### src/rtl/pipe_addsub.sv
// pipe_addsub: chunked, pipelined adder/subtractor with valid/ready flow control.
// Stage k adds bits [k*CW +: CW] using the carry registered by stage k-1.
// Each stage register carries the operands, the partial result and the
// carry, so every stage holds one complete in-flight operation.
module pipe_addsub #(
  parameter int SIZE   = 32,
  parameter int STAGES = 4
) (
  input  logic            clk,
  input  logic            rst_n,
  input  logic            in_valid,
  output logic            in_ready,
  input  logic [SIZE-1:0] a,
  input  logic [SIZE-1:0] b,
  input  logic            sub,
  input  logic            flush,
  output logic            out_valid,
  input  logic            out_ready,
  output logic [SIZE-1:0] outA,
  output logic            cout,
  output logic            ovf
);

  localparam int CW   = SIZE / STAGES;
  localparam int LAST = STAGES - 1;

  // One chunk of the ripple: CW-bit sum plus carry out in the top bit.
  function automatic logic [CW:0] add_chunk(input logic [CW-1:0] x,
                                            input logic [CW-1:0] y,
                                            input logic          c);
    return {1'b0, x} + {1'b0, y} + {{CW{1'b0}}, c};
  endfunction

  logic [STAGES-1:0] r_vld;
  logic [STAGES-1:0] r_c;
  logic [SIZE-1:0]   r_a   [STAGES];
  logic [SIZE-1:0]   r_bx  [STAGES];
  logic [SIZE-1:0]   r_res [STAGES];
  logic              r_ovf;

  logic [STAGES-1:0] w_en;
  logic [STAGES-1:0] w_vld_src;
  logic [STAGES-1:0] w_nxt_c;
  logic [SIZE-1:0]   w_src_a   [STAGES];
  logic [SIZE-1:0]   w_src_bx  [STAGES];
  logic [SIZE-1:0]   w_nxt_res [STAGES];
  logic              w_nxt_ovf;
  logic              w_stall;
  logic              w_accept;

  // Only a result waiting on the consumer stalls the front; reset hides it.
  assign out_valid = rst_n & r_vld[LAST];
  assign w_stall   = out_valid & ~out_ready;
  assign in_ready  = ~w_stall;
  assign w_accept  = in_valid & in_ready & ~flush;

  assign outA = r_res[LAST];
  assign cout = r_c[LAST];
  assign ovf  = r_ovf;

  for (genvar k = 0; k < STAGES; k++) begin : g_stage
    localparam logic [SIZE-1:0] MASK = SIZE'({CW{1'b1}}) << (k * CW);

    logic [SIZE-1:0] w_res;
    logic            w_c;
    logic [CW:0]     w_sum;

    if (k == 0) begin : g_head
      // Subtraction is a + ~b + 1: invert b here and inject sub as carry-in.
      assign w_src_a[k]   = a;
      assign w_src_bx[k]  = b ^ {SIZE{sub}};
      assign w_res        = '0;
      assign w_c          = sub;
      assign w_vld_src[k] = w_accept;
    end else begin : g_body
      assign w_src_a[k]   = r_a[k-1];
      assign w_src_bx[k]  = r_bx[k-1];
      assign w_res        = r_res[k-1];
      assign w_c          = r_c[k-1];
      assign w_vld_src[k] = r_vld[k-1];
    end

    assign w_sum        = add_chunk(w_src_a[k][k*CW +: CW], w_src_bx[k][k*CW +: CW], w_c);
    assign w_nxt_res[k] = (w_res & ~MASK) | (SIZE'(w_sum[CW-1:0]) << (k * CW));
    assign w_nxt_c[k]   = w_sum[CW];

    // A stage moves when the consumer takes data or any later stage is empty,
    // which lets bubbles collapse behind a stalled output.
    assign w_en[k] = out_ready | ~(&r_vld[LAST:k]);

    if (k == LAST) begin : g_tail
      assign w_nxt_ovf = (w_src_a[k][SIZE-1] == w_src_bx[k][SIZE-1]) &&
                         (w_nxt_res[k][SIZE-1] != w_src_a[k][SIZE-1]);
    end
  end

  // Stage valid bits: reset and flush empty the pipe, otherwise shift on enable.
  always_ff @(posedge clk) begin
    if (!rst_n || flush) begin
      r_vld <= '0;
    end else begin
      r_vld <= (r_vld & ~w_en) | (w_vld_src & w_en);
    end
  end

  // Stage data: operands, partial sums and carries advance with their valids.
  always_ff @(posedge clk) begin
    for (int k = 0; k < STAGES; k++) begin
      if (w_en[k]) begin
        r_res[k] <= w_nxt_res[k];
        r_c[k]   <= w_nxt_c[k];
        if (k < LAST) begin
          r_a[k]  <= w_src_a[k];
          r_bx[k] <= w_src_bx[k];
        end
      end
    end
    if (w_en[LAST]) begin
      r_ovf <= w_nxt_ovf;
    end
    if (!rst_n) begin
      r_res[LAST] <= '0;
      r_c[LAST]   <= 1'b0;
      r_ovf       <= 1'b0;
    end
  end

endmodule

### config.mk
export PLATFORM = asap7
export DESIGN_NAME = pipe_addsub
export DESIGN_NICKNAME = d
export VERILOG_FILES = /design/src/rtl/pipe_addsub.sv
export SDC_FILE = /design/constraint.sdc
export NUM_CORES = 1
export LEC_CHECK = 0
export BUFFER_PORTS_ARGS = -buffer_cell BUFx2_ASAP7_75t_R
export CAP_MARGIN = 20
export CORE_ASPECT_RATIO = 0.9
export CORE_MARGIN = 3
export CORE_UTILIZATION = 30
export CORNER = BC
export CTS_BUF_LIST = BUFx4_ASAP7_75t_R BUFx8_ASAP7_75t_R BUFx16f_ASAP7_75t_R
export DETAILED_ROUTE_END_ITERATION = 8
export REMOVE_ABC_BUFFERS = 1
export SYNTH_ARGS = -nofsm -noshare
export SYNTH_HDL_FRONTEND = slang
export SYNTH_SLANG_ARGS = --single-unit
### constraint.sdc
# times in ps, capacitances in fF
create_clock -name clk -period 328 [get_ports clk]
set_input_delay 16.4 -clock clk [delete_from_list [all_inputs] [get_ports clk]]
set_output_delay 16.4 -clock clk [all_outputs]
set_load 0.5 [all_outputs]
# Word level (Yosys, flattened, before mapping)
# Memories as Yosys holds them, arrays and structs flattened.
# Cells that the tools add are included.
[classes]
bitwise = 24
reduce_logical = 6
addsub = 8
shift = 0
multipliers = 0
n_mux = 10
n_lt_le_gt_ge = 0
eq_ne = 2
div_mod_pow = 0
[op_table]
columns = ["cell", "count"]
rows = [
  ["8-bit by 8-bit adder with 9-bit output", 4],
  ["9-bit by 1-bit adder with 9-bit output", 4],
  ["32-bit 2-to-1 mux", 1],
  ["24-bit by 32-bit OR with 32-bit output", 1],
  ["32-bit by 16-bit OR with 32-bit output", 1],
  ["32-bit by 24-bit OR with 32-bit output", 1],
  ["32-bit XOR", 1],
  ["1-bit 2-to-1 mux", 9],
  ["4-bit AND", 2],
  ["1-bit inverter", 7],
  ["1-bit OR", 5],
  ["1-bit AND", 4],
  ["4-bit inverter", 1],
  ["4-bit OR", 1],
  ["4-bit AND reduction", 1],
  ["3-bit AND reduction", 1],
  ["2-bit AND reduction", 1],
  ["1-bit == test", 1],
  ["1-bit logical AND", 1],
  ["1-bit logical NOT", 1],
  ["1-bit logical OR", 1],
  ["1-bit != test", 1],
]
[totals]
register_bits = 9
mem_bits_ro = 0
mem_bits_rw = 384
latch_bits = 0
n_memories = 3
elab_cells = 59
[memory_table]
columns = ["name", "words", "word_bits", "read_ports", "rd_ports_with_merged_regs", "write_ports", "line", "rtl"]
rows = [
  ["r_a", 4, 32, 3, 0, 3, "36", "logic [SIZE-1:0] r_a [STAGES];"],
  ["r_bx", 4, 32, 3, 0, 3, "37", "logic [SIZE-1:0] r_bx [STAGES];"],
  ["r_res", 4, 32, 4, 0, 4, "38", "logic [SIZE-1:0] r_res [STAGES];"],
]

# Depth between registers and ports, before layout
[depth]
depth_word = 7
depth_mapped = 10

# Worst setup path before layout
# OpenSTA, ideal clock, no wires.
[synth_timing]
path_type = "flip-flop to flip-flop"
from = "register r_c[1]"
to = "memory r_res[2][22]"
synth_period_minus_slack_ps = 245.4
path_stages_with_launch = 11
arrival_time_ps = 230.3
slack_ps = 82.6
cell_sequence = "DFFHQNx1 > INVx1 > FAx1 > INVx1 > FAx1 > MAJx2 > MAJx2 > MAJx2 > MAJx2 > XOR2x2 > OA21x2"
[synth_lines]
columns = ["item", "line", "rtl"]
rows = [
  ["start: declaration", "35", "logic [STAGES-1:0] r_c;"],
  ["start signal: indexed assignment", "111", "r_c[k] <= w_nxt_c[k];"],
  ["end: declaration", "38", ""],
]

==> results.ini <==
[synthesis]
syn_avg_cell_area_um2=0.145
synth_compound_area_frac=0.218
yosysSeqAreaShare=0.439
synth_cell_type_count=36
syn_area_um2=123
synth_top_flop_cell=DFFHQNx1
synth_simple_gate_area_share=0.144
synthTopCellsByCount=DFFHQNx1 (185), AND2x2 (76), AOI21x1 (72)
yosysWarnings=3
synth_xor_area_frac=0.101
synth_comb_area_leader=compound AO/OA/AOI/OAI gates
async_flop_share=0
synthAdderAreaFrac=0.0404
yosys.area.top_type_share=0.439
yosys.area.top_type=DFFHQNx1
synth_seq_cells=185
synthCells=846
netlist_top_cells_area=DFFHQNx1 (44%), AOI21x1 (6.8%), XOR2x2 (6.0%), AND2x2 (5.4%), AO21x1 (4.6%)
synth_most_common_cell=DFFHQNx1

[final_layout]
drive_gt1_frac=0.488
nFillCells=1855
syn_to_final_growth_pct=21.6
diodes=0
regArea_um2=53.9
final_area_um2=150
multi_input_area_um2=61.9
fin_util=0.372
num-nets-final=1158

[sta]
finalCriticalPeriod_ps=260
rsz0062_at_grt=no
hold_ws_ps=3.80
worst_pin_slew_ps=134
finalSetupTns_ps=0
slew_violations=0
setup_viol=0
fin_skew_ps=5.26
post-route-period-util=0.794
relSlewSlack=0.581
finalHoldViolCount=0
fmax_ghz=3.84

[hold_path]
hold_depth=4
min_path_type=input pin to register

[clock_network]
cts_resized=0
cts.sinks=185
insertion_delay_ps=60
ctsLongestPathBuffers=2
clk_pin_slew_ps=12
cts_max_level=4
post-cts-setup-buffers=0
cts_tree=built
cts_hold_buffers=144
cts_buffers=17
cts-root-buf=BUFx8

[pwr]
irDropWorstVdd_mv=7.18
powerDensity_nw_per_um2=17400
p_leak_nw=91.7
report.power.total_mw=2.60

[floorplan]
coreArea_um2=402
die_x_um=27.3
die_h_um=25.2
rows=70
start_util=0.306
dieArea_um2=689
ios=106

[place]
placed_cell_area_um2=132
gp_routability_congestion=0.528
io_buffer_count=105
hpwl_um=1780

[route]
detail_route.wl_per_cell_um=1.97
vias_per_cell=6.25
dr.first_iter.drc_count=132
route.detailed.drc=0
drtPass1Iterations=4
antenna_left=0
drt_wl_total_um=2420
vias=7691

[critical_path]
start_kind=register
r2r-start=r_vld[1]$_SDFF_PP0_
cp_max_fo=51
cp.depth=5
required_ps=382
r2r_end=r_res[0][6]$_DFFE_PP_
cp_top_family=simple AND/OR/NAND/NOR gates
arrival_ps=314
cpMaxStageDelayCell=BUFx3
reg2reg_slack_ps=68
cp_cell_sequence=OR4x1 > OR2x6 > BUFx3 > AND2x2 > AO221x1
crit_path_max_incr_delay_ps=50
r2r_cells=5
critPathLaunch=r_vld[1]$_SDFF_PP0_
worstSetupEndpoint=r_res[0][6]$_DFFE_PP_
crit_buf_inv=1
criticalPathCategory=register to register
cp-end-kind=register

[grt]
globalRouteOverflowTotal=0
grt_pass1_wl_um=3780
grt_max_degree=52
grt_pass1_vias=7577
track_usage=0.0429

[status]
outcome=completed

[job]
max-cap-violations=0

-- how the worst min path moves through the flow --
stage | startpoint | end
after floorplan | rst_n | r_vld[0]$_SDFF_PP0_
final | b[2] | r_res[0][2]$_DFFE_PP_
after global placement | a[11] | r_a[0][11]$_DFFE_PP_
after CTS | a[16] | r_a[0][16]$_DFFE_PP_
after detailed placement | a[12] | r_a[0][12]$_DFFE_PP_
after global routing | b[2] | r_res[0][2]$_DFFE_PP_
-- through the flow --
step,worst slack [ps],instances
floorplan,-68.5,798
global placement,72.3,1058
detailed placement,69.4,1058
CTS,67.4,1231
global route,58.2,1231
finish,67.7,1231
-- metal layers --
metal / global-route usage / vias to the layer above / wire length [µm]
M1: - / 3239 / -
M4: 0.0245 / 73 / 215
M7: 0 / - / 0
M3: 0.0789 / 209 / 1070
M2: 0.0915 / 4170 / 1020
M5: 0.0160 / 0 / 111
M6: 0 / 0 / 0
-- worst register-to-register path: cells and delay by family, from the launching register on --
family          cells  stage delay [ps]
simple gates        3              103
buf+inv             1               84
flops               1               48
compound gates      1               20
-- layout by cell type (no fill, tap or decap), types with 2 or more instances in the layout --
cell / instances
AND2x2: 76
AND3x1: 4
AO21x1: 64
AO221x1: 4
AO22x1: 3
AOI21x1: 72
AOI221x1: 3
BUFx16f: 18
BUFx2: 249
BUFx3: 14
BUFx4: 2
BUFx8: 3
DFFHQNx1: 185
FAx1: 7
INVx1: 70
INVx2: 4
INVx3: 2
MAJx2: 27
NAND2x1: 33
NOR2x1: 56
NOR3x1: 3
OA211x2: 10
OA21x2: 32
OA22x2: 6
OAI21x1: 4
OAI22x1: 34
OR2x2: 8
OR3x1: 10
OR4x1: 2
XNOR2x1: 2
XNOR2x2: 29
XOR2x2: 46
-- where the power goes --
part | total [mW] | internal, mW | leakage [nW] | switching [mW]
Sequential | 1.16 | 1.04 | 28.3 | 0.116
Clock | 0.914 | 0.568 | 6.76 | 0.347
Combinational | 0.528 | 0.335 | 56.6 | 0.193
-- final cells by class --
| class | count | area share |
|---|---|---|
| flip-flops and latches | 185 | 0.361 |
| repair buffers | 264 | 0.131 |
| inverters | 71 | 0.0209 |
| well taps | 140 | 0.0273 |
| clock buffers | 23 | 0.0435 |
| clock inverters | 6 | 0.00283 |
| multi-input cells | 542 | 0.414 |
-- kinds of logic after synthesis --
logic type | Yosys count
AOI/OAI and AO/OA | 235
and+or+nand+nor | 196
DFF | 185
buffers and inverters | 119
adders and majority gates | 34
xor gates and xnor gates | 77
-- sequential cells by signal, summed over array words and instances, names as in the netlist --
| register | cells |
|---|---|
| r_bx | 48 |
| ovf | 1 |
| r_a | 48 |
| r_res | 80 |
| r_c | 4 |
| r_vld | 4 |
Power figures use the tool's default switching activity.
